**src/rtl/data_mem_access.sv**
```systemverilog
// Data-memory access stage: turns a load/store from EX/MEM into a held memory
// request, stalls the pipeline until the memory acks, and aligns load data.
module data_mem_access (
  input  logic        clk,
  input  logic        reset,
  input  logic        mem_read_in,
  input  logic        mem_write_in,
  input  logic [2:0]  funct3_in,
  input  logic [31:0] alu_result_in,
  input  logic [31:0] write_data_in,
  input  logic        mem_ack,
  input  logic [31:0] mem_readdata,
  output logic        mem_read,
  output logic        mem_write,
  output logic [31:0] mem_address,
  output logic [31:0] mem_writedata,
  output logic [3:0]  mem_byteenable,
  output logic        busywait,
  output logic [31:0] d_mem_result,
  output logic        misaligned,
  output logic [1:0]  dbg_state
);

  // Handshake: mem_read/mem_write (valid) stay asserted with address, data and
  // byteenable stable until the single-cycle mem_ack (ready); one ack per request.
  typedef enum logic [1:0] {
    IDLE   = 2'd0,
    ACCESS = 2'd1,
    DONE   = 2'd2
  } state_t;

  state_t      state_q, state_d;
  logic [31:0] addr_q, addr_d;
  logic [31:0] wdata_q, wdata_d;
  logic [3:0]  be_q, be_d;
  logic        is_read_q, is_read_d;
  logic [2:0]  funct3_q, funct3_d;
  logic [1:0]  addr_lo_q, addr_lo_d;
  logic [31:0] result_q, result_d;

  logic        req;
  logic        legal;
  logic [31:0] st_data;
  logic [3:0]  st_be;
  logic [31:0] ld_shift;
  logic [15:0] ld_half;
  logic [31:0] ld_ext;

  assign req = mem_read_in | mem_write_in;

  always_comb begin
    legal = 1'b0;
    case (funct3_in)
      3'b000, 3'b100: legal = 1'b1;
      3'b001, 3'b101: legal = ~alu_result_in[0];
      3'b010:         legal = (alu_result_in[1:0] == 2'b00);
      default:        legal = 1'b0;
    endcase
  end

  // Store lanes: the narrow datum is replicated so any lane the enable selects is right.
  always_comb begin
    st_data = write_data_in;
    st_be   = 4'b1111;
    case (funct3_in[1:0])
      2'b00: begin
        st_data = {4{write_data_in[7:0]}};
        st_be   = 4'b0001 << alu_result_in[1:0];
      end
      2'b01: begin
        st_data = {2{write_data_in[15:0]}};
        st_be   = alu_result_in[1] ? 4'b1100 : 4'b0011;
      end
      default: begin
        st_data = write_data_in;
        st_be   = 4'b1111;
      end
    endcase
  end

  always_comb begin
    ld_shift = mem_readdata >> {addr_lo_q, 3'b000};
    ld_half  = addr_lo_q[1] ? mem_readdata[31:16] : mem_readdata[15:0];
    case (funct3_q)
      3'b000:  ld_ext = {{24{ld_shift[7]}}, ld_shift[7:0]};
      3'b001:  ld_ext = {{16{ld_half[15]}}, ld_half};
      3'b100:  ld_ext = {24'd0, ld_shift[7:0]};
      3'b101:  ld_ext = {16'd0, ld_half};
      default: ld_ext = mem_readdata;
    endcase
  end

  always_comb begin
    state_d    = state_q;
    addr_d     = addr_q;
    wdata_d    = wdata_q;
    be_d       = be_q;
    is_read_d  = is_read_q;
    funct3_d   = funct3_q;
    addr_lo_d  = addr_lo_q;
    result_d   = result_q;
    busywait   = 1'b0;
    misaligned = 1'b0;
    mem_read   = 1'b0;
    mem_write  = 1'b0;
    case (state_q)
      IDLE: begin
        if (req) begin
          if (legal) begin
            busywait  = 1'b1;
            state_d   = ACCESS;
            addr_d    = {alu_result_in[31:2], 2'b00};
            is_read_d = mem_read_in;
            funct3_d  = funct3_in;
            addr_lo_d = alu_result_in[1:0];
            wdata_d   = st_data;
            // A read wins over a simultaneous write, so it reads the full word.
            be_d      = mem_read_in ? 4'b1111 : st_be;
          end else begin
            misaligned = 1'b1;
            result_d   = 32'd0;
          end
        end
      end
      ACCESS: begin
        busywait  = 1'b1;
        mem_read  = is_read_q;
        mem_write = ~is_read_q;
        if (mem_ack) begin
          state_d = DONE;
          if (is_read_q) result_d = ld_ext;
        end
      end
      DONE: begin
        state_d = IDLE;
      end
      default: begin
        state_d = IDLE;
      end
    endcase
    // The request inputs may be live while reset is held; keep stall/flag quiet.
    if (reset) begin
      busywait   = 1'b0;
      misaligned = 1'b0;
    end
  end

  always_ff @(posedge clk or posedge reset) begin
    if (reset) begin
      state_q   <= IDLE;
      addr_q    <= 32'd0;
      wdata_q   <= 32'd0;
      be_q      <= 4'd0;
      is_read_q <= 1'b0;
      funct3_q  <= 3'd0;
      addr_lo_q <= 2'd0;
      result_q  <= 32'd0;
    end else begin
      state_q   <= state_d;
      addr_q    <= addr_d;
      wdata_q   <= wdata_d;
      be_q      <= be_d;
      is_read_q <= is_read_d;
      funct3_q  <= funct3_d;
      addr_lo_q <= addr_lo_d;
      result_q  <= result_d;
    end
  end

  assign mem_address    = addr_q;
  assign mem_writedata  = wdata_q;
  assign mem_byteenable = be_q;
  assign d_mem_result   = result_q;
  assign dbg_state      = state_q;

endmodule

```
**config.mk**
```make
export PLATFORM = ihp-sg13g2
export DESIGN_NAME = data_mem_access
export DESIGN_NICKNAME = d
export VERILOG_FILES = /design/src/rtl/data_mem_access.sv
export SDC_FILE = /design/constraint.sdc
export NUM_CORES = 1
export LEC_CHECK = 0
export BUFFER_PORTS_ARGS = -buffer_cell sg13g2_buf_2
export CAP_MARGIN = 20
export CORE_ASPECT_RATIO = 1.25
export CORE_UTILIZATION = 30
export CTS_CLUSTER_DIAMETER = 60
export DETAILED_ROUTE_END_ITERATION = 16
export PLACE_DENSITY = 0.55
export SYNTH_ARGS = -nofsm -noshare
export SYNTH_HDL_FRONTEND = slang
export SYNTH_SLANG_ARGS = --single-unit
```
**constraint.sdc**
```tcl
create_clock -name clk -period 3.4 [get_ports clk]
set_clock_uncertainty 0.05 [all_clocks]
set_input_delay 0.85 -clock clk [delete_from_list [all_inputs] [get_ports clk]]
set_output_delay 0.85 -clock clk [all_outputs]
set_load 0.005 [all_outputs]
```
# After elaboration in Yosys (flattened, before gate mapping)
# Index checks and enable logic that the tools add are counted.
# totals
elab_cells,64
out_inout_bits,106
ff_bits,106
input_bits,104
# classes
n_reduce_logical,11
muxes,26
bitwise,3
eq_ne,14
n_shift,2
# ops
cell,count
$mux 32,4
$pmux 32 s2,2
$pmux 32 s4,1
$shr 32x5->8,1
$mux 16,1
$eq 3x3->1 const B,4
$ne 2x2->1 const B,5
$mux 1,9
$mux 4,2
$pmux 4 s2,1
$eq 3x1->1 const B,2
$logic_not 2->1,3
$logic_not 3->1,2
$mux 2,3
$reduce_and 3->1,2
$reduce_and 5->1,1
$eq 2x1->1 const B,2
$pmux 2 s2,1
$reduce_or 2->1,2
$shl 1x2->4 const A,1
$eq 3x2->1 const B,1
$pmux 1 s3,1
$not 1->1,2
$pmux 1 s2,1
2 further kinds,2

# Depth between registers and ports, before layout
# Gate-level depths: netlist (run 1).
# logic_depth
depth_word,7
mapped_depth,7
depth_no_buf,4

# Worst setup path after synthesis (run 1)
# OpenSTA, ideal clock, no wires.
# synth_timing
path_type,input to output
start,input alu_result_in[1]
end,output busywait
setup_slack_ps,1045
cell_stages,6
t_required_ps,2500
n_path_buf,2
arrival_ps,1455
path_cell_list,nor4_2 > or2_1 > nand2_2 > buf_16 > buf_16 > a21oi_1
# synth_between
elab_chain_len,6
# synth_lines
element,line_no,rtl
start: declaration,9,"input logic [31:0] alu_result_in,"
$logic_not 2->1,56,3'b010: legal = (alu_result_in[1:0] == 2'b00);
$pmux 1 s3,53,case (funct3_in)
$mux 1,109,if (legal) begin
$mux 1,108,if (req) begin
$pmux 1 s2,106,case (state_q)
$mux 1,142,if (reset) begin
end: declaration,18,"output logic busywait,"
# No other way between the ends.

# Worst setup path after layout (run 1)
# Ends and elaborated chain as after synthesis.

==> impl_metrics.yaml, run 1 <==
outcome:
  run_status: "finished with violations"
  violated_checks: "fanout limit"
placed_design:
  placement.setup.worst_slack_ns: 0.9484
  detailed_place_hpwl_um: 20630
  numPortBuffers: 207
  final_weighted_congestion_of_routability_driven_global_placement: 0.5843
clock_network:
  cts-root-buf: "sg13g2_buf_8"
  cts_tree: "built"
  htreeDepth: 4
  number_of_buffers_between_clock_root_and_the_deepest_sink: 2
  cts_inserted_buffers: 17
  numClockSinks: 106
  clk_transition_reported_paths_ns: 0.03
  post-cts-setup-buffer-count: 0
  post_cts_resize_count: 0
  post_cts_hold_buffer_count: 0
  worst_skew_pair.late_latency_ns: 0.29
worst_setup_path:
  critPathSlowestCell: "sg13g2_nor4_2"
  worst-endpoint-required_ns: 2.50
  rr_worst_depth: 7
  rrSetupSlack_ns: 1.79
  end_kind: "primary output"
  critical_path.cell_chain: "buf_2 -> nor4_2 -> or2_1 -> nand2_2 -> a21oi_1 -> buf_2"
  critical_path_peak_fanout: 7
  cpPeakStageDelay_ns: 0.19
  worstSetupPathType: "primary input to primary output"
  r2r-start: "dbg_state[1]"
  rr_endpoint: "mem_address[29]"
  crit_path_frequent_cell: "sg13g2_buf_2"
  timing.critical_path.arrival_ns: 1.55
  crit_path_start_kind: "primary input"
drt:
  detailedRoute.firstPassIterationCount: 4
  detail_route.vias_per_cell: 5.966
  remaining_drc_errors: 0
  ant_nets: 0
  drt_first_iter_violations: 181
  wl_per_cell_um: 33.38
  wl_um: 24470
  routed-via-count: 4373
die:
  floorplan_core_area_mm2: 0.03241
  chipHeight_um: 237.6
  initial_utilization: 0.3038
  die-area_mm2: 0.04681
  fp-row-count: 53
  chipWidth_um: 197.0
  nWellTaps: 0
  io_pins: 210
timing:
  layout_worst_path_cycle_share: 0.7215
  rsz0062_at_grt: "no"
  max_fanout_violation_count: 1
  slew_viol_final: 0
  post-route-worst-setup-slack_ns: 0.9470
  hold-worst-slack_ns: 0.2360
  min_period_ns: 2.453
  max_slew.worst_pin.slew_ns: 0.5727
  final-hold-violation-count: 0
  fmaxAchievable_ghz: 0.4077
  report.final.setup_viol: 0
  tns_ns: 0
  max_slew_margin: 0.7716
synthesis:
  ys_top_cells_by_area: "sg13g2_dfrbpq_1 53%, sg13g2_mux2_1 16%, sg13g2_nand3_1 5.4%, sg13g2_buf_16 4.1%, sg13g2_o21ai_1 3.3%"
  cell_accounting_for_the_most_synthesized_area: "sg13g2_dfrbpq_1"
  synth-seq-area-share: 0.5274
  synth_compound_gate_area_share: 0.06114
  synth_cell_types: 31
  synth_area_per_cell_um2: 20.30
  synth-simple-area-share: 0.1631
  synth-warning-count: 1
  synth_mux_area_frac: 0.1662
  post_synth_instance_area_mm2: 0.009847
  synth_largest_type_area_fraction: 0.5274
  netlist_instances: 485
  xor_and_xnor_area_share_after_synthesis: 0
  dominant_combinational_cell_family_by_area_after_synthesis: "multiplexers"
  synth-main-ff-cell: "sg13g2_dfrbpq_1"
  ys_ff_latch: 106
global_routing:
  global_route.overflow_total: 0
  antenna_found_initial: 0
  globalRouteTotalUtil: 0.06926
  grt_first_pass_wirelength_um: 35970
  vias_in_the_first_global_route: 4775
  grt_start_max_net_pins: 17
hold_path:
  timing.hold.worst_endpoint: "d_mem_result[7]"
  worst_hold_path_type: "flop to flop"
  whs_path_depth: 2
  worstHoldStart: "d_mem_result[7]"
power_and_ir_drop:
  cellPowerDensity_mw_per_mm2: 365.9
  ir_drop_worst_vdd_uv: 5035
  static-leakage-power_nw: 1337
cells_and_area:
  number_of_nets_in_the_layout: 833
  layout.cells.most_common_list: "207 x sg13g2_buf_2, 106 x sg13g2_dfrbpq_1, 88 x sg13g2_mux2_1"
  final_common_cell: "sg13g2_buf_2"
  proportion_of_layout_cells_with_a_drive_suffix_above_1: 0.3179
  antenna-diode-count: 0
  area_delta_synth_final_pct: 23.71
flow_run:
  max_capacitance_violation_count: 0
==> state kept, by name (all words and copies together), names as in the netlist <==
signal,cells
d_mem_result,32
mem_writedata,32
mem_address,30
mem_byteenable,4
funct3_q,3
addr_lo_q,2
dbg_state,2
is_read_q,1
==> cells in the mapped netlist, types with 13 or more instances <==
library cell and n:
sg13g2_dfrbpq_1 106, sg13g2_mux2_1 88, sg13g2_nand3_1 59, sg13g2_nand2_1 39, sg13g2_o21ai_1 36, sg13g2_a21oi_1 18, sg13g2_nor2b_1 18, sg13g2_buf_1 13
sg13g2_nor2_1 13
==> layout make-up <==
class                           count  area (um2)
Fill cell                        2078       20230
Sequential cell                   106        5193
Multi-Input combinational cell    328        3845
Timing Repair Buffer              265        2299
Clock buffer                       17       749.3
Inverter                            9       48.99
Clock inverter                      6       32.66
Tie cell                            2       14.52
==> critical path: cells and delay by family <==
kind | cells | cell delay (ns)
compound gates | 1 | 0.09
buf+inv | 2 | 0.17
simple gates | 3 | 0.44
==> metrics by stage <==
stage | util | total power [W] | area (um2) | instances
2_1_floorplan | - | 0.002964 | 9854 | 486
3_3_place_gp | 0.3518 | 0.003409 | 11400 | 710
3_5_place_dp | 0.3518 | 0.003427 | 11400 | 710
4_1_cts | 0.3759 | 0.004515 | 12180 | 733
5_1_grt | 0.3759 | 0.004671 | 12180 | 733
6_report | 0.3759 | 0.004458 | 12180 | 733
==> logic make-up after synthesis <==
| kind of cell | Yosys count |
|---|---|
| and+or+nand+nor | 174 |
| other | 1 |
| buffers and inverters | 50 |
| AOI/OAI and AO/OA | 64 |
| DFF | 106 |
| muxes | 90 |
==> per-layer routing <==
layer | vias to the layer above | routed length, um | global-route usage | share of wire
Metal1 | 2268 | - | - | -
Metal2 | 2041 | 13250 | 0.1752 | 0.54
Metal3 | 64 | 10900 | 0.1093 | 0.45
Metal4 | 0 | 318 | 0 | 0.013
Metal5 | - | 0 | 0 | 0
==> report_power, final <==
part           internal [W]  switching (W)
combinational      0.000545       0.000437
sequential          0.00224       0.000171
clock              0.000710       0.000356
total               0.00349       0.000964
==> worst max path at each step <==
stage / startpoint / endpoint / slack (ns) / depth (start not counted)
6_report: alu_result_in[1] / busywait / 0.95 / 6
5_1_grt: alu_result_in[1] / busywait / 0.89 / 6
4_1_cts: alu_result_in[1] / busywait / 0.95 / 6
3_5_place_dp: alu_result_in[1] / busywait / 0.95 / 6
3_3_place_gp: alu_result_in[1] / busywait / 0.96 / 6
2_1_floorplan: reset / addr_lo_q[0] / 0.47 / 1
Note: power is estimated with default switching activity, not from simulation.
==> run 2, diff against run 1 <==
- clock period: 3.4 -> 2.6 ns (I/O delays scaled with it)
==> run 2 against run 1 <==
  * The run still ends with fanout limit unresolved
  * Setup slack worse by 0.47 ns
  * Count of clock-buffer cells in the layout is the same
  * Total power rose by 31%
  * Sequential share of layout area about the same
  * Flip-flop and latch count did not move
  * Combinational power is 30% higher
  * Non-clock buffer count shrank 1
  * Sequential power is 31% higher
  * Final cell count fell by 0.14%
  * First-iteration DRC count grew 5.5%
  * Routed wire length fell by 2.0%
  * Via count grew 0.75%
==> impl_metrics.yaml, run 2 (synthesized netlist as in run 1, its figures left out) <==
clock_network:
  cts-root-buf: "sg13g2_buf_8"
  worst_skew_pair.late_latency_ns: 0.30
  post_cts_resize_count: 0
  numClockSinks: 106
  htreeDepth: 4
  number_of_buffers_between_clock_root_and_the_deepest_sink: 2
  post-cts-setup-buffer-count: 0
  clk_transition_reported_paths_ns: 0.03
  post_cts_hold_buffer_count: 0
  cts_tree: "built"
  cts_inserted_buffers: 17
die:
  fp-row-count: 53
  io_pins: 210
  die-area_mm2: 0.04681
  nWellTaps: 0
  chipHeight_um: 237.6
  floorplan_core_area_mm2: 0.03241
  chipWidth_um: 197.0
  initial_utilization: 0.3038
worst_setup_path:
  end_kind: "primary output"
  worst-endpoint-required_ns: 1.90
  timing.critical_path.arrival_ns: 1.43
  worstSetupPathType: "primary input to primary output"
  critical_path_peak_fanout: 8
  crit_path_start_kind: "primary input"
power_and_ir_drop:
  ir_drop_worst_vdd_uv: 3465
  static-leakage-power_nw: 1344
  cellPowerDensity_mw_per_mm2: 478.5
timing:
  layout_worst_path_cycle_share: 0.8179
  final-hold-violation-count: 0
  min_period_ns: 2.126
  max_fanout_violation_count: 1
  rsz0062_at_grt: "no"
  max_slew.worst_pin.slew_ns: 0.5515
  slew_viol_final: 0
  hold-worst-slack_ns: 0.2366
  report.final.setup_viol: 0
  fmaxAchievable_ghz: 0.4703
  post-route-worst-setup-slack_ns: 0.4736
  tns_ns: 0
  max_slew_margin: 0.7801
cells_and_area:
  layoutNonFillerInstCount: 732
  antenna-diode-count: 0
  finished_core_util: 0.3757
  number_of_nets_in_the_layout: 832
  layout.cells.most_common_list: "207 x sg13g2_buf_2, 106 x sg13g2_dfrbpq_1, 88 x sg13g2_mux2_1"
  final_common_cell: "sg13g2_buf_2"
  area_delta_synth_final_pct: 23.66
  proportion_of_layout_cells_with_a_drive_suffix_above_1: 0.3197
drt:
  wl_per_cell_um: 32.77
  detailedRoute.firstPassIterationCount: 4
  wl_metal2_um: 12460
  ant_nets: 0
  detail_route.vias_per_cell: 6.019
  route.metal3.wl_um: 11020
  routed-wl-metal4_um: 507
  routed-via-count: 4406
  drt_first_iter_violations: 191
  wl_um: 23990
  remaining_drc_errors: 0
placed_design:
  detailed_place_hpwl_um: 20230
  place.detailed.instances: 709
  final_weighted_congestion_of_routability_driven_global_placement: 0.5780
  placement.setup.worst_slack_ns: 0.4847
  numPortBuffers: 207
global_routing:
  grt_first_pass_wirelength_um: 35670
  grt_start_max_net_pins: 17
  vias_in_the_first_global_route: 4875
  global_route.overflow_total: 0
  antenna_found_initial: 0
  globalRouteTotalUtil: 0.06871
outcome:
  violated_checks: "fanout limit"
  run_status: "finished with violations"
flow_run:
  max_capacitance_violation_count: 0
hold_path:
  worst_hold_path_type: "flop to flop"
## run 2: cell count changes in the layout (fill, tap and decap cells not counted)
cell / delta
sg13g2_buf_1: -1
sg13g2_inv_2: +1
sg13g2_inv_1: -1
## run 2: area by class of cell
type                    instances  area, um2
flip-flops and latches        106       5193
repair buffers                264       2292
clock inverters                 6      32.66
tie cells                       2      14.52
inverters                       9      50.80
fillers                      2049      20230
multi-input cells             328       3845
clock buffers                  17      749.3
## run 2: critical path: stages
cell            delay, ns
sg13g2_buf_2         0.10
sg13g2_nor4_2        0.20
sg13g2_or2_1         0.14
sg13g2_nand2_2       0.14
sg13g2_a21oi_1       0.10
sg13g2_buf_2         0.09
## run 2: per-stage QoR
stage | instance area, um2 | power [W]
after floorplan | 9856 | 0.003867
after global placement | 11390 | 0.004452
after detailed placement | 11390 | 0.004475
after CTS | 12180 | 0.005891
after global routing | 12180 | 0.006103
final | 12180 | 0.005827
## run 2: worst paths after layout
check                                     start          endpoint  slack, ns  depth (start not counted)
worst min register to register  d_mem_result[8]   d_mem_result[8]       0.24                          2
worst max-delay path               funct3_in[0]          busywait       0.47                          6
min in group asynchronous                 reset    mem_address[7]       0.76                          3
worst min-delay path            d_mem_result[8]   d_mem_result[8]       0.24                          2
max in group asynchronous                 reset  d_mem_result[10]       1.37                          4
worst max register to register     addr_lo_q[1]  d_mem_result[27]       1.14                          7
## run 2: where the power goes
part,internal (W),total (W),switching (W)
combinational,0.000714,0.00128,0.000570
sequential,0.00293,0.00315,0.000220
clock,0.000928,0.00140,0.000467
## run 2: layer usage
layer,share of wire,vias to the layer above,global-route usage
Metal5,0,-,0
Metal4,0.021,0,0
Metal3,0.46,73,0.1129
Metal2,0.52,2064,0.1680
Metal1,-,2269,-
==> run 3, diff against run 2 <==
- ABC_AREA: not set -> 1
- PLACE_DENSITY: 0.55 -> 0.57
- clock period: 2.6 -> 1.88 ns (I/O delays scaled with it)
==> run 3 against run 2 <==
  * Critical path type unchanged
  * Sequential share of layout area shrank 1.1 points
  * The run still ends with fanout limit unresolved
  * Routed wire length is 0.86% higher
  * Cell area increased by 2.6%
  * First-iteration DRC count rose by 49%
==> impl_metrics.yaml, run 3 <==
drt:
  wl_metal2_um: 12040
  routed-wl-metal4_um: 554
  top_signal_layer_used: "Metal4"
  drt_first_iter_violations: 285
  route.metal3.wl_um: 11610
  detailedRoute.firstPassIterationCount: 4
  ant_nets: 0
  wl_um: 24190
  remaining_drc_errors: 0
  routed-via-count: 4916
  detail_route.vias_per_cell: 5.390
  wl_per_cell_um: 26.53
clock_network:
  worst_skew_pair.late_latency_ns: 0.30
  cts_inserted_buffers: 17
  number_of_buffers_between_clock_root_and_the_deepest_sink: 2
  cts_tree: "built"
  post_cts_resize_count: 0
  numClockSinks: 106
  cts-root-buf: "sg13g2_buf_8"
  post-cts-setup-buffer-count: 0
  post_cts_hold_buffer_count: 0
  clk_transition_reported_paths_ns: 0.03
  htreeDepth: 4
worst_setup_path:
  rr_worst_depth: 8
  crit_path_start_kind: "primary input"
  rrSetupSlack_ns: 0.47
  rr_endpoint: "mem_address[11]"
  worst-endpoint-required_ns: 1.36
  end_kind: "primary output"
  critical_path_peak_fanout: 4
  r2r-start: "dbg_state[1]"
  worstSetupPathType: "primary input to primary output"
  timing.critical_path.arrival_ns: 1.08
synthesis:
  synth_largest_type_area_fraction: 0.5332
  synth_cell_types: 24
  netlist_instances: 638
  synth_area_per_cell_um2: 15.27
  post_synth_instance_area_mm2: 0.009740
  synthTopCellsByCount: "211 x sg13g2_nand2_1, 106 x sg13g2_dfrbpq_1, 99 x sg13g2_o21ai_1"
  ys_ff_latch: 106
  cell_accounting_for_the_most_synthesized_area: "sg13g2_dfrbpq_1"
  yosysMostFrequentCell: "sg13g2_nand2_1"
  synth-warning-count: 1
  ys_top_cells_by_area: "sg13g2_dfrbpq_1 53%, sg13g2_nand2_1 16%, sg13g2_o21ai_1 9.2%, sg13g2_inv_1 3.1%, sg13g2_nand2_2 2.7%"
  synth-seq-area-share: 0.5332
  synth-main-ff-cell: "sg13g2_dfrbpq_1"
timing:
  fmaxAchievable_ghz: 0.6233
  tns_ns: 0
  post-route-worst-setup-slack_ns: 0.2757
  rsz0062_at_grt: "no"
  report.final.setup_viol: 0
  max_fanout_violation_count: 1
  final-hold-violation-count: 0
  layout_worst_path_cycle_share: 0.8534
  max_slew.worst_pin.slew_ns: 0.3452
  min_period_ns: 1.604
  slew_viol_final: 0
  max_slew_margin: 0.8623
die:
  floorplan_core_area_mm2: 0.03161
  io_pins: 210
  nWellTaps: 0
  die-area_mm2: 0.04638
  initial_utilization: 0.3082
  chipHeight_um: 236.5
  fp-row-count: 52
  chipWidth_um: 196.2
outcome:
  violated_checks: "fanout limit"
  run_status: "finished with violations"
global_routing:
  globalRouteTotalUtil: 0.07010
  vias_in_the_first_global_route: 5146
  grt_first_pass_wirelength_um: 35950
  antenna_found_initial: 0
  global_route.overflow_total: 0
  grt_start_max_net_pins: 17
hold_path:
  worstHoldStart: "d_mem_result[11]"
  whs_path_depth: 2
  worst_hold_path_type: "flop to flop"
  timing.hold.worst_endpoint: "d_mem_result[11]"
cells_and_area:
  area_delta_synth_final_pct: 28.30
  number_of_nets_in_the_layout: 1012
  finished_core_util: 0.3954
  antenna-diode-count: 0
  layout.cells.most_common_list: "216 x sg13g2_buf_2, 211 x sg13g2_nand2_1, 106 x sg13g2_dfrbpq_1"
  proportion_of_layout_cells_with_a_drive_suffix_above_1: 0.2961
  final_common_cell: "sg13g2_buf_2"
placed_design:
  final_weighted_congestion_of_routability_driven_global_placement: 0.5749
  placement.setup.worst_slack_ns: 0.1261
  detailed_place_hpwl_um: 20310
  numPortBuffers: 207
flow_run:
  max_capacitance_violation_count: 0
power_and_ir_drop:
  ir_drop_worst_vdd_uv: 13590
  cellPowerDensity_mw_per_mm2: 746.5
  static-leakage-power_nw: 1259
[run 3: stage by stage]
step	instances	power (W)	hold slack (ns)	cell area, um2
after CTS	912	0.009453	0.2388	12500
final	912	0.009328	0.2336	12500
after floorplan	639	0.006295	0.2168	9749
after detailed placement	889	0.007484	0.2289	11710
after global routing	912	0.009897	0.2487	12500
after global placement	889	0.007473	0.2298	11710
[run 3: kinds of logic after synthesis]
logic type | count (synthesis) | share of synthesized area
AOI/OAI and AO/OA | 137 | 0.1337
buffers and inverters | 102 | 0.09631
other | 1 | 0.0007452
DFF | 106 | 0.5332
and+or+nand+nor | 292 | 0.2360
[run 3: power by group]
group	switching [W]	internal (W)
clock	0.000651	0.00128
combinational	0.00144	0.00118
sequential	0.000360	0.00441
total	0.00246	0.00687
[run 3: area by class of cell]
cell class / count / area [um2]
Timing Repair Buffer: 291 / 2560
Fill cell: 2071 / 19110
Sequential cell: 106 / 5193
Clock inverter: 6 / 32.66
Inverter: 61 / 344.7
Clock buffer: 17 / 749.3
Tie cell: 2 / 14.52
Multi-Input combinational cell: 429 / 3602
[run 3: worst max-delay path by stage]
stage                     depth (start not counted)        endpoint             start
final                                             7        busywait  alu_result_in[1]
after global routing                              5        busywait      dbg_state[1]
after CTS                                         7        busywait  alu_result_in[1]
after detailed placement                         10  mem_address[2]      funct3_in[0]
after global placement                           10  mem_address[6]      funct3_in[0]
after floorplan                                   1    addr_lo_q[0]             reset
[run 3: per-layer routing]
layer,GRT usage,up-vias
Metal1,-,2677
Metal2,0.1658,2161
Metal3,0.1195,78
Metal4,0,0
Metal5,0,-
[run 3: worst max-delay path: stages]
cell and delay, ns:
sg13g2_buf_2 0.07, sg13g2_inv_1 0.08, sg13g2_nand3_1 0.11, sg13g2_nand2_1 0.07, sg13g2_nand3_1 0.10, sg13g2_a21oi_1 0.10
sg13g2_buf_2 0.09
